===== src/rtl/pipe_stage_reg_pkg.sv =====
// Shared types and defaults for the inter-stage pipeline register.
package pipe_stage_reg_pkg;

  localparam int unsigned PSR_PC_W    = 32;
  localparam int unsigned PSR_DATA_W  = 32;
  localparam int unsigned PSR_EXC_W   = 5;
  localparam int unsigned PSR_STALL_W = 16;

  localparam logic [31:0] EXC_HANDLER_PC = 32'h0000_4180;

  typedef enum logic [1:0] {
    PSR_EMPTY = 2'd0,
    PSR_ONE   = 2'd1,
    PSR_TWO   = 2'd2
  } psr_state_e;

endpackage


===== src/rtl/pipe_stage_reg_slot.sv =====
// One pipeline entry register with inject (bubble), clear and load controls.
module pipe_slot
  import pipe_stage_reg_pkg::*;
#(
  parameter int unsigned     PC_W       = PSR_PC_W,
  parameter int unsigned     DATA_W     = PSR_DATA_W,
  parameter int unsigned     EXC_W      = PSR_EXC_W,
  parameter logic [PC_W-1:0] HANDLER_PC = PC_W'(EXC_HANDLER_PC)
) (
  input  logic              clk,
  input  logic              reset,
  input  logic              inject,
  input  logic              clear,
  input  logic              load,
  input  logic [PC_W-1:0]   d_pc,
  input  logic [DATA_W-1:0] d_data,
  input  logic              d_dslot,
  input  logic [EXC_W-1:0]  d_exc,
  input  logic              d_bubble,
  output logic              valid,
  output logic [PC_W-1:0]   pc,
  output logic [DATA_W-1:0] data,
  output logic              dslot,
  output logic [EXC_W-1:0]  exc,
  output logic              bubble
);

  // inject > clear > load
  always_ff @(posedge clk or negedge reset) begin
    if (!reset) begin
      valid  <= 1'b0;
      pc     <= '0;
      data   <= '0;
      dslot  <= 1'b0;
      exc    <= '0;
      bubble <= 1'b0;
    end else if (inject) begin
      valid  <= 1'b1;
      pc     <= HANDLER_PC;
      data   <= '0;
      dslot  <= 1'b0;
      exc    <= '0;
      bubble <= 1'b1;
    end else if (clear) begin
      valid  <= 1'b0;
      pc     <= '0;
      data   <= '0;
      dslot  <= 1'b0;
      exc    <= '0;
      bubble <= 1'b0;
    end else if (load) begin
      valid  <= 1'b1;
      pc     <= d_pc;
      data   <= d_data;
      dslot  <= d_dslot;
      exc    <= d_exc;
      bubble <= d_bubble;
    end
  end

endmodule


===== src/rtl/pipe_stage_reg.sv =====
// Inter-stage pipeline register: valid/ready handshake, optional skid entry,
// flush, exception-bubble injection and a saturating stall counter.
module pipe_stage_reg
  import pipe_stage_reg_pkg::*;
#(
  parameter int unsigned     PC_W       = PSR_PC_W,
  parameter int unsigned     DATA_W     = PSR_DATA_W,
  parameter int unsigned     EXC_W      = PSR_EXC_W,
  parameter logic [PC_W-1:0] HANDLER_PC = PC_W'(EXC_HANDLER_PC),
  parameter int unsigned     SKID       = 1,
  parameter int unsigned     STALL_W    = PSR_STALL_W
) (
  input  logic               clk,
  input  logic               reset,
  input  logic               flush,
  input  logic               req,
  input  logic               in_valid,
  output logic               in_ready,
  input  logic [PC_W-1:0]    in_pc,
  input  logic [DATA_W-1:0]  in_data,
  input  logic               in_dslot,
  input  logic [EXC_W-1:0]   in_exc,
  output logic               out_valid,
  input  logic               out_ready,
  output logic [PC_W-1:0]    out_pc,
  output logic [DATA_W-1:0]  out_data,
  output logic               out_dslot,
  output logic [EXC_W-1:0]   out_exc,
  output logic               out_bubble,
  output logic [STALL_W-1:0] stall_cnt
);

  psr_state_e state, state_nxt;

  logic main_load, main_clear, main_inject, main_from_skid;
  logic skid_load, skid_clear;
  logic xfer_in, xfer_out;

  logic              skid_valid;
  logic [PC_W-1:0]   skid_pc;
  logic [DATA_W-1:0] skid_data;
  logic              skid_dslot;
  logic [EXC_W-1:0]  skid_exc;
  logic              skid_bubble;

  assign xfer_in  = in_valid & in_ready;
  assign xfer_out = out_valid & out_ready;

  always_ff @(posedge clk or negedge reset) begin
    if (!reset) state <= PSR_EMPTY;
    else        state <= state_nxt;
  end

  // Next state and slot controls; req beats flush beats handshake.
  always_comb begin
    state_nxt      = state;
    main_load      = 1'b0;
    main_clear     = 1'b0;
    main_inject    = 1'b0;
    main_from_skid = 1'b0;
    skid_load      = 1'b0;
    skid_clear     = 1'b0;
    if (req) begin
      state_nxt   = PSR_ONE;
      main_inject = 1'b1;
      skid_clear  = 1'b1;
    end else if (flush) begin
      state_nxt  = PSR_EMPTY;
      main_clear = 1'b1;
      skid_clear = 1'b1;
    end else begin
      unique case (state)
        PSR_EMPTY: begin
          if (xfer_in) begin
            state_nxt = PSR_ONE;
            main_load = 1'b1;
          end
        end
        PSR_ONE: begin
          if (xfer_out && xfer_in) begin
            main_load = 1'b1;
          end else if (xfer_out) begin
            state_nxt  = PSR_EMPTY;
            main_clear = 1'b1;
          end else if (xfer_in && SKID != 0) begin
            state_nxt = PSR_TWO;
            skid_load = 1'b1;
          end
        end
        PSR_TWO: begin
          if (xfer_out) begin
            state_nxt      = PSR_ONE;
            main_load      = 1'b1;
            main_from_skid = 1'b1;
            skid_clear     = 1'b1;
          end
        end
        default: state_nxt = PSR_EMPTY;
      endcase
    end
  end

  pipe_slot #(
    .PC_W(PC_W), .DATA_W(DATA_W), .EXC_W(EXC_W), .HANDLER_PC(HANDLER_PC)
  ) u_main (
    .clk      (clk),
    .reset    (reset),
    .inject   (main_inject),
    .clear    (main_clear),
    .load     (main_load),
    .d_pc     (main_from_skid ? skid_pc     : in_pc),
    .d_data   (main_from_skid ? skid_data   : in_data),
    .d_dslot  (main_from_skid ? skid_dslot  : in_dslot),
    .d_exc    (main_from_skid ? skid_exc    : in_exc),
    .d_bubble (main_from_skid ? skid_bubble : 1'b0),
    .valid    (out_valid),
    .pc       (out_pc),
    .data     (out_data),
    .dslot    (out_dslot),
    .exc      (out_exc),
    .bubble   (out_bubble)
  );

  if (SKID != 0) begin : g_skid
    pipe_slot #(
      .PC_W(PC_W), .DATA_W(DATA_W), .EXC_W(EXC_W), .HANDLER_PC(HANDLER_PC)
    ) u_skid (
      .clk      (clk),
      .reset    (reset),
      .inject   (1'b0),
      .clear    (skid_clear),
      .load     (skid_load),
      .d_pc     (in_pc),
      .d_data   (in_data),
      .d_dslot  (in_dslot),
      .d_exc    (in_exc),
      .d_bubble (1'b0),
      .valid    (skid_valid),
      .pc       (skid_pc),
      .data     (skid_data),
      .dslot    (skid_dslot),
      .exc      (skid_exc),
      .bubble   (skid_bubble)
    );
    // Straight off the skid valid flop, so never a function of out_ready.
    assign in_ready = ~skid_valid;
  end else begin : g_noskid
    assign skid_valid  = 1'b0;
    assign skid_pc     = '0;
    assign skid_data   = '0;
    assign skid_dslot  = 1'b0;
    assign skid_exc    = '0;
    assign skid_bubble = 1'b0;
    assign in_ready    = ~out_valid | out_ready | skid_valid;
  end

  // Saturating count of back-pressured cycles; only reset clears it.
  always_ff @(posedge clk or negedge reset) begin
    if (!reset)
      stall_cnt <= '0;
    else if (out_valid && !out_ready && stall_cnt != '1)
      stall_cnt <= stall_cnt + STALL_W'(1);
  end

endmodule


===== config.mk =====
export PLATFORM = ihp-sg13g2
export DESIGN_NAME = pipe_stage_reg
export DESIGN_NICKNAME = d
export VERILOG_FILES = /design/src/rtl/pipe_stage_reg_pkg.sv /design/src/rtl/pipe_stage_reg_slot.sv /design/src/rtl/pipe_stage_reg.sv
export SDC_FILE = /design/constraint.sdc
export NUM_CORES = 1
export LEC_CHECK = 0
export BUFFER_PORTS_ARGS = -buffer_cell sg13g2_buf_2
export CAP_MARGIN = 20
export CELL_PAD_IN_SITES_DETAIL_PLACEMENT = 0
export CELL_PAD_IN_SITES_GLOBAL_PLACEMENT = 1
export CORE_MARGIN = 20
export CORE_UTILIZATION = 48
export DETAILED_ROUTE_END_ITERATION = 8
export GPL_ROUTABILITY_DRIVEN = 1
export PLACE_DENSITY_LB_ADDON = 0.1
export SLEW_MARGIN = 0
export SYNTH_ARGS = -nofsm -noshare
export SYNTH_HDL_FRONTEND = slang
export SYNTH_SLANG_ARGS = --single-unit

===== constraint.sdc =====
create_clock -name clk -period 3.45 [get_ports clk]
set_clock_uncertainty 0.05 [all_clocks]
set_input_delay 0.69 -clock clk [delete_from_list [all_inputs] [get_ports clk]]
set_output_delay 0.69 -clock clk [all_outputs]
set_load 0.03 [all_outputs]

Word level (Yosys, flattened, before mapping)
Cells that the tools add are included.

Register bits after elaboration: 162. Input port bits: 76. Output and inout port bits: 89. Logic and storage cells: 97.

Add/subtract/negate cells: 1. Eq/ne operators: 7. Muxes and demuxes: 64. Bitwise gates (word level): 3. Reduce and logical (&&, ||, !) cells: 8.

Operator list (count): 32-bit two-way mux (12); 1-bit two-way mux (37); 5-bit two-way mux (6); 16-bit by 1-bit adder with 16-bit output, second input constant (1); 16-bit != test, second input constant (1); 2-bit two-way mux (7); 4-bit != test, second input constant (3); 2-bit one-hot mux with 3 select lines (1); 5-bit != test, second input constant (1); 4-bit AND reduction (1); 1-bit logical AND (3); 1-bit one-hot mux with 3 select lines (1); 3-bit nonzero test (1); 1-bit AND (2); 2-bit by 1-bit == test with 1-bit output, second input constant (1); 2-bit == test, second input constant (1); 2-bit zero test (1); 2-bit nonzero test (1); 1-bit zero test (1); 1-bit NOT (1).

Logic depth before layout (Yosys ltp)
Gate-level depths: netlist (run 1).

Depth after elaboration: 10. Gate-level depth with buffers: 10. Depth with buffers taken out: 5.

Modules after synthesis
From an unflattened synthesis (run 1), not the netlist that was laid out.

Cell total of the unflattened synthesis: 806. Area total of the unflattened synthesis: 14967.0 um^2.

By module, submodules not included: pipe_slot (instances 2, cells an instance 309, area each 5934.9 um^2, seq. area each 3527.2 um^2); pipe_stage_reg (instances 1, cells an instance 188, area each 3097.2 um^2, seq. area each 881.8 um^2).

Worst setup path after synthesis (run 1)
No wires, ideal clock.

Path kind: input to register. Start: input req. End: register u_main.pc[14]. Setup time: 0.118 ns. Arrival: 1.576 ns. Required time: 3.282 ns. Path slack: 1.705 ns. Stages on the path: 10. Buffers on the path: 5. Cell sequence: buf_8 -> or2_1 -> buf_2 -> a21o_1 -> buf_4 -> a221oi_1 -> buf_8 -> buf_8 -> a221oi_1 -> inv_1.

Cells in the longest elaborated chain, start to end: 5. Elaborated cells on any way between the ends: 9. Classes of those cells: mux (8); reduce/logical (1).

Ends and longest elaborated chain: from (decl) (line pipe_stage_reg.sv:16) `input logic req,`; 1-bit two-way mux (line pipe_stage_reg.sv:63) `if (req) begin`; 32-bit two-way mux (line pipe_stage_reg.sv:111) `.d_pc (main_from_skid ? skid_pc : in_pc),`; 32-bit two-way mux (line pipe_stage_reg_slot.sv:51) `end else if (load) begin`; 32-bit two-way mux (line pipe_stage_reg_slot.sv:44) `end else if (clear) begin`; 32-bit two-way mux (line pipe_stage_reg_slot.sv:37) `end else if (inject) begin`; to (signal assigned) (line pipe_stage_reg_slot.sv:53) `pc <= d_pc;`; to (decl) (line pipe_stage_reg_slot.sv:21) `output logic [PC_W-1:0] pc,`.

Several ways; a longest one is shown, not always the timed one. The select of a mux whose other input is x is not followed. A chain may end at the register's enable or synchronous reset.

Worst setup path after layout (run 1)
Start: input out_ready. End: register u_main.pc[27].

Cells in the longest elaborated chain, start to end: 9. Elaborated cells on any way between the ends: 19. Classes of those cells: mux (16); bitwise (1); reduce/logical (2).

Ends and longest elaborated chain: from (decl) (line pipe_stage_reg.sv:24) `input logic out_ready,`; 1-bit AND (*) (line pipe_stage_reg.sv:47) `assign xfer_out = out_valid & out_ready;`; 1-bit two-way mux (line pipe_stage_reg.sv:82, pipe_stage_reg.sv:91); 1-bit two-way mux (line pipe_stage_reg.sv:72) `unique case (state)`; 1-bit two-way mux (line pipe_stage_reg.sv:67) `end else if (flush) begin`; 1-bit two-way mux (line pipe_stage_reg.sv:63); 32-bit two-way mux (line pipe_stage_reg.sv:111); 32-bit two-way mux (line pipe_stage_reg_slot.sv:51); 32-bit two-way mux (line pipe_stage_reg_slot.sv:44); 32-bit two-way mux (line pipe_stage_reg_slot.sv:37).

Every way passes the cells marked *; elsewhere a longest branch is shown, timed or not. The select of a mux whose other input is x is not followed.

==> results of run 1 <==
[worst paths after layout]
path	cells after the start	end	from	slack [ns]
max	9	u_main.pc[27]	out_ready	1.41
min	2	g_skid.u_skid.pc[5]	g_skid.u_skid.pc[5]	0.25
max reg2reg	8	u_main.pc[27]	u_main.valid	1.52
min reg2reg	2	g_skid.u_skid.pc[5]	g_skid.u_skid.pc[5]	0.25
max in group asynchronous	5	stall_cnt[15]	reset	1.94
min in group asynchronous	1	u_main.data[9]	reset	0.52
[cell usage after synthesis, drive strengths merged]
cell type,number,area [um^2]
dfrbpq,161,7890
nand2,151,1100
a21oi,86,786
inv,77,419
mux2,72,1310
a22oi,68,738
buf,51,621
nor2,8,61.7
nand3,5,45.4
nor2b,5,49.0
a21o,4,50.8
a221oi,4,58.1
nand4,4,43.5
xnor2,4,58.1
and2,3,27.2
and3,3,38.1
and4,3,43.5
nand2b,3,27.2
nor3,3,27.2
nand3b,2,25.4
xor2,2,29.0
nor4,1,21.8
o21ai,1,9.07
or2,1,9.07
[registers in the layout, indices dropped and copies added (netlist names)]
name	count
g_skid.u_skid.data	32
g_skid.u_skid.pc	32
u_main.data	32
u_main.pc	32
stall_cnt	16
g_skid.u_skid.exc	5
u_main.exc	5
state	2
g_skid.u_skid.dslot	1
g_skid.u_skid.valid	1
u_main.bubble	1
u_main.dslot	1
u_main.valid	1
[worst max-delay path, delay by kind of cell]
family / cells / cell delay, ns
mux: 1 / 0.18
buf+inv: 5 / 0.74
simple gates: 2 / 0.53
compound gates: 1 / 0.10
[cells by family after synthesis]
| logic type | after synthesis |
|---|---|
| multiplexers | 72 |
| buffers and inverters | 128 |
| XOR/XNOR | 6 |
| AND/OR/NAND/NOR | 192 |
| AO/OA/AOI/OAI | 163 |
| flip-flops | 161 |
[routing by layer]
layer / wire, um / share of wire (%) / up-vias
Metal5: 0 / 0 / -
Metal2: 14800 / 53 / 2673
Metal3: 12900 / 46 / 62
Metal1: - / - / 3074
Metal4: 380 / 1.4 / 0
[power by group through the flow]
stage,combinational [mW],clock (mW),sequential (mW)
3_3_place_gp,0.345,0,2.69
2_1_floorplan,0.143,0,2.75
6_report,0.348,1.98,2.68
3_5_place_dp,0.350,0,2.70
4_1_cts,0.352,2.01,2.68
5_1_grt,0.383,2.09,2.68
[final cells by class]
cell class / count / area [um^2]
clock inverter: 1 / 5.44
clock buffer: 49 / 1500
timing repair buffer: 251 / 2120
sequential: 161 / 7890
inverter: 77 / 419
fill: 1416 / 10700
multi-input combinational: 433 / 4550
[per-stage QoR]
stage / setup slack (ns) / hold WS, ns
3_3_place_gp: 1.16 / 0.236
4_1_cts: 1.41 / 0.247
2_1_floorplan: 1.71 / 0.223
3_5_place_dp: 1.02 / 0.240
5_1_grt: 1.28 / 0.256
6_report: 1.41 / 0.245
==> flow_summary.json, run 1 <==
{
  "outcome": "complete, but fails checks",
  "violations": "max-fanout violations",
  "synth_xor_area_share_pct": 0.646,
  "design_area_um2": 16500,
  "fp-row-count": 43,
  "use_metal2_pct": 21.9,
  "peakVddDrop_v": 0.00315,
  "ant_nets": 0,
  "routed_wl_mm": 28.0,
  "slew_headroom_pct": 84.8,
  "critPathCaptureType": "flip-flop",
  "cp.arrival_ns": 2.24,
  "swShare_pct": 17.5,
  "clock_sinks": 161,
  "postCtsSetupBuffers": 0,
  "cp-start-kind": "input pin",
  "vias_per_cell": 5.98,
  "p_int_mw": 4.13,
  "clk_latency_ns": 0.37,
  "dp_hpwl_mm": 22.0,
  "drv_slew": 0,
  "numPlacedInstances": 922,
  "seqPwrFrac_pct": 53.5,
  "core_um2": 27200,
  "max_stage_delay_ns": 0.35,
  "grt_use_total_pct": 8.84,
  "worstSetupPathType": "in -> reg",
  "io_buffer_count": 164,
  "drv_fanout": 1,
  "cts_tree": "done",
  "yosys.area_share.simple_pct": 11.2,
  "ctsResizeCount": 0,
  "drive_gt1_share_pct": 22.6,
  "use_metal3_pct": 14.2,
  "synth_compound_area_share_pct": 12.2,
  "leakage_nw": 771,
  "n_tap_cell": 0,
  "clock_tree.buffer_depth": 3,
  "die_area_um2": 43100,
  "ys_ff_latch": 161,
  "layout.cells.non_filler": 972,
  "antenna_found_initial": 0,
  "gp_congestion": 0.560,
  "die_h_um": 208,
  "min_path_type": "reg -> reg",
  "p_clk_share_pct": 39.6,
  "drv_cap": 0,
  "grt_max_degree": 17,
  "io_pins": 165,
  "n_antenna_cell": 0,
  "fin_util_pct": 60.7,
  "grt_setup_unrepaired": "false",
  "dr.pass1.iters": 4,
  "period_needed_ns": 2.04,
  "p_sw_mw": 0.874,
  "p_comb_share_pct": 6.9,
  "tightestPinTransition_ns": 0.382,
  "netlist_area_um2": 13500,
  "layout_commonest_cell": "buf_2",
  "clk_pin_slew_ns": 0.03,
  "cts-hold-fix-buffers": 0,
  "grt_overflow": 0,
  "drc_errors": 0,
  "worstPathRequired_ns": 3.65,
  "drtIter0Drc": 228,
  "synth_cell_types": 30,
  "p_total_mw": 5.01,
  "synth-seq-area-share_pct": 58.5,
  "top_usage_layer": "Metal2",
  "grt_pass1_vias": 6349,
  "start_util_pct": 49.6,
  "fin_tns_setup_ns": 0,
  "layout_common_cells": "buf_2, dfrbpq_1, nand2_1",
  "syn_area_per_cell_um2": 18.7,
  "grt_pass1_wl_mm": 43.5,
  "wl_per_cell_um": 28.9,
  "synth_warnings": 1,
  "setup_viol_count_final": 0,
  "syn_to_final_growth_pct": 22.4,
  "synthCells": 722,
  "die_w_um": 208,
  "synth_nets": 798,
  "cts-root-buf": "buf_8",
  "nets": 1049,
  "synth_comb_area_leader": "compound AO/OA/AOI/OAI gates",
  "cp_slowest_cell": "nand3b_1",
  "fmaxAchievable_mhz": 490,
  "hold_viol_final": 0,
  "dpl_cell_area_um2": 15000,
  "path_cells": "buf_2, and2_1, nand3b_1, buf_1, buf_2, buf_1, mux2_1, a22oi_1, inv_1",
  "numCtsBuffers": 49,
  "use_metal4_pct": 0.0416,
  "power_density_nw_per_um2": 304,
  "muxShareOfSynthArea_pct": 9.69,
  "path_max_fanout": 8,
  "period_share_pct": 59.2,
  "h-tree-depth": 5,
  "num_vias": 5809
}
(Power assumes the default switching activity.)
==> inputs of run 2 (changes only) <==
Settings changed: CORE_UTILIZATION 48 to 44.
Clock period 3.45 ns to 2.1 ns, I/O delays scaled along.
==> flow_summary.json, run 2 (synthesized netlist as in run 1, its figures left out) <==
{
  "timing.hold.ws_ns": 0.181,
  "clock_sinks": 161,
  "cts-hold-fix-buffers": 0,
  "r2r-start": "u_main.valid",
  "numPlacedInstances": 931,
  "nets": 1058,
  "leakage_nw": 921,
  "routed_wl_mm": 27.9,
  "peakVddDrop_v": 0.00643,
  "min_path_type": "in -> reg",
  "slew_headroom_pct": 86.8,
  "start_util_pct": 45.4,
  "postCtsSetupBuffers": 0,
  "clk_latency_ns": 0.37,
  "fp-row-count": 45,
  "die_h_um": 215,
  "n_antenna_cell": 0,
  "ctsResizeCount": 0,
  "numCtsBuffers": 49,
  "ff2ff_path_depth": 7,
  "gp_congestion": 0.552,
  "fin_ws_ns": 0.552,
  "wl_per_cell_um": 28.4,
  "setup_viol_count_final": 0,
  "dp_hpwl_mm": 22.1,
  "n_tap_cell": 0,
  "outcome": "complete, but fails checks",
  "period_share_pct": 73.7,
  "layout_commonest_cell": "buf_2",
  "violations": "max-fanout violations",
  "layout_common_cells": "buf_2, dfrbpq_1, nand2_1",
  "tightestPinTransition_ns": 0.330,
  "drv_slew": 0,
  "grt_max_degree": 17,
  "power_density_nw_per_um2": 496,
  "pre_cts_slack_ns": 0.295,
  "cts_tree": "done",
  "fmaxAchievable_mhz": 646,
  "fin_tns_setup_ns": 0,
  "hold_path_end": "g_skid.u_skid.pc[29]",
  "holdPathStages": 3,
  "num_vias": 5773,
  "core_um2": 29700,
  "dr.pass1.iters": 4,
  "ant_nets": 0,
  "worstSetupPathType": "reg -> reg",
  "io_pins": 165,
  "grt_setup_unrepaired": "false",
  "grt_pass1_wl_mm": 42.9,
  "rrSetupSlack_ns": 0.55,
  "h-tree-depth": 5,
  "cts-root-buf": "buf_8",
  "grt_pass1_vias": 6299,
  "drive_gt1_share_pct": 23.1,
  "cp-start-kind": "flip-flop",
  "n_fill_cell": 1635,
  "syn_to_final_growth_pct": 23.1,
  "drv_cap": 0,
  "cp.arrival_ns": 1.75,
  "p_total_mw": 8.23,
  "min-delay-start": "in_pc[29]",
  "drc_errors": 0,
  "io_buffer_count": 164,
  "layout.cells.non_filler": 981,
  "drtIter0Drc": 211,
  "antenna_found_initial": 0,
  "path_max_fanout": 8,
  "period_needed_ns": 1.55,
  "r2r_end": "u_main.data[0]",
  "die_area_um2": 46200,
  "hold_viol_final": 0,
  "worstPathRequired_ns": 2.30,
  "die_w_um": 215,
  "clk_pin_slew_ns": 0.03,
  "critPathCaptureType": "flip-flop",
  "grt_use_total_pct": 8.07,
  "drv_fanout": 1,
  "grt_overflow": 0,
  "clock_tree.buffer_depth": 3,
  "vias_per_cell": 5.88
}
run 2: changes by cell type in the layout (fill, tap and decap cells not counted), sizes merged:
| cell | previous run | this run |
|---|---|---|
| buf | 300 | 309 |
run 2: final cells by class:
class                      count  area (um^2)  share of cell area, %
timing repair buffer         260         2220                   13.4
clock inverter                 1         5.44                 0.0328
sequential                   161         7890                   47.5
clock buffer                  49         1500                   9.07
multi-input combinational    433         4550                   27.4
inverter                      77          419                   2.53
run 2: how the worst max path moves through the flow:
stage,slack (ns),from,end
3_3_place_gp,0.32,out_ready,u_main.data[6]
3_5_place_dp,0.30,req,u_main.data[8]
6_report,0.55,u_main.valid,u_main.data[0]
4_1_cts,0.56,u_main.valid,u_main.data[0]
2_1_floorplan,0.63,req,u_main.pc[14]
5_1_grt,0.42,u_main.valid,u_main.data[8]
run 2: through the flow:
stage / cell area (um^2) / utilization (%)
2_1_floorplan: 13500 / -
3_3_place_gp: 15100 / 50.7
3_5_place_dp: 15100 / 50.7
4_1_cts: 16600 / 55.8
5_1_grt: 16600 / 55.8
6_report: 16600 / 55.8
run 2: worst max-delay path, stage by stage (launching register included):
cell and delay (ns):
dfrbpq_1 0.24, and2_1 0.20, nand3b_1 0.18, a21oi_2 0.21, buf_2 0.19, buf_1 0.20
a22oi_1 0.11, inv_1 0.05
run 2: per-layer routing:
layer | wire length [um] | vias to the layer above | global-route usage (%)
Metal3 | 12900 | 57 | 13.4
Metal5 | 0 | - | 0
Metal1 | - | 3083 | -
Metal2 | 14800 | 2633 | 19.6
Metal4 | 225 | 0 | 0
run 2: report_power, final:
part / switching [mW] / internal [mW]
combinational: 0.366 / 0.211
sequential: 0.0738 / 4.33
clock: 0.994 / 2.26
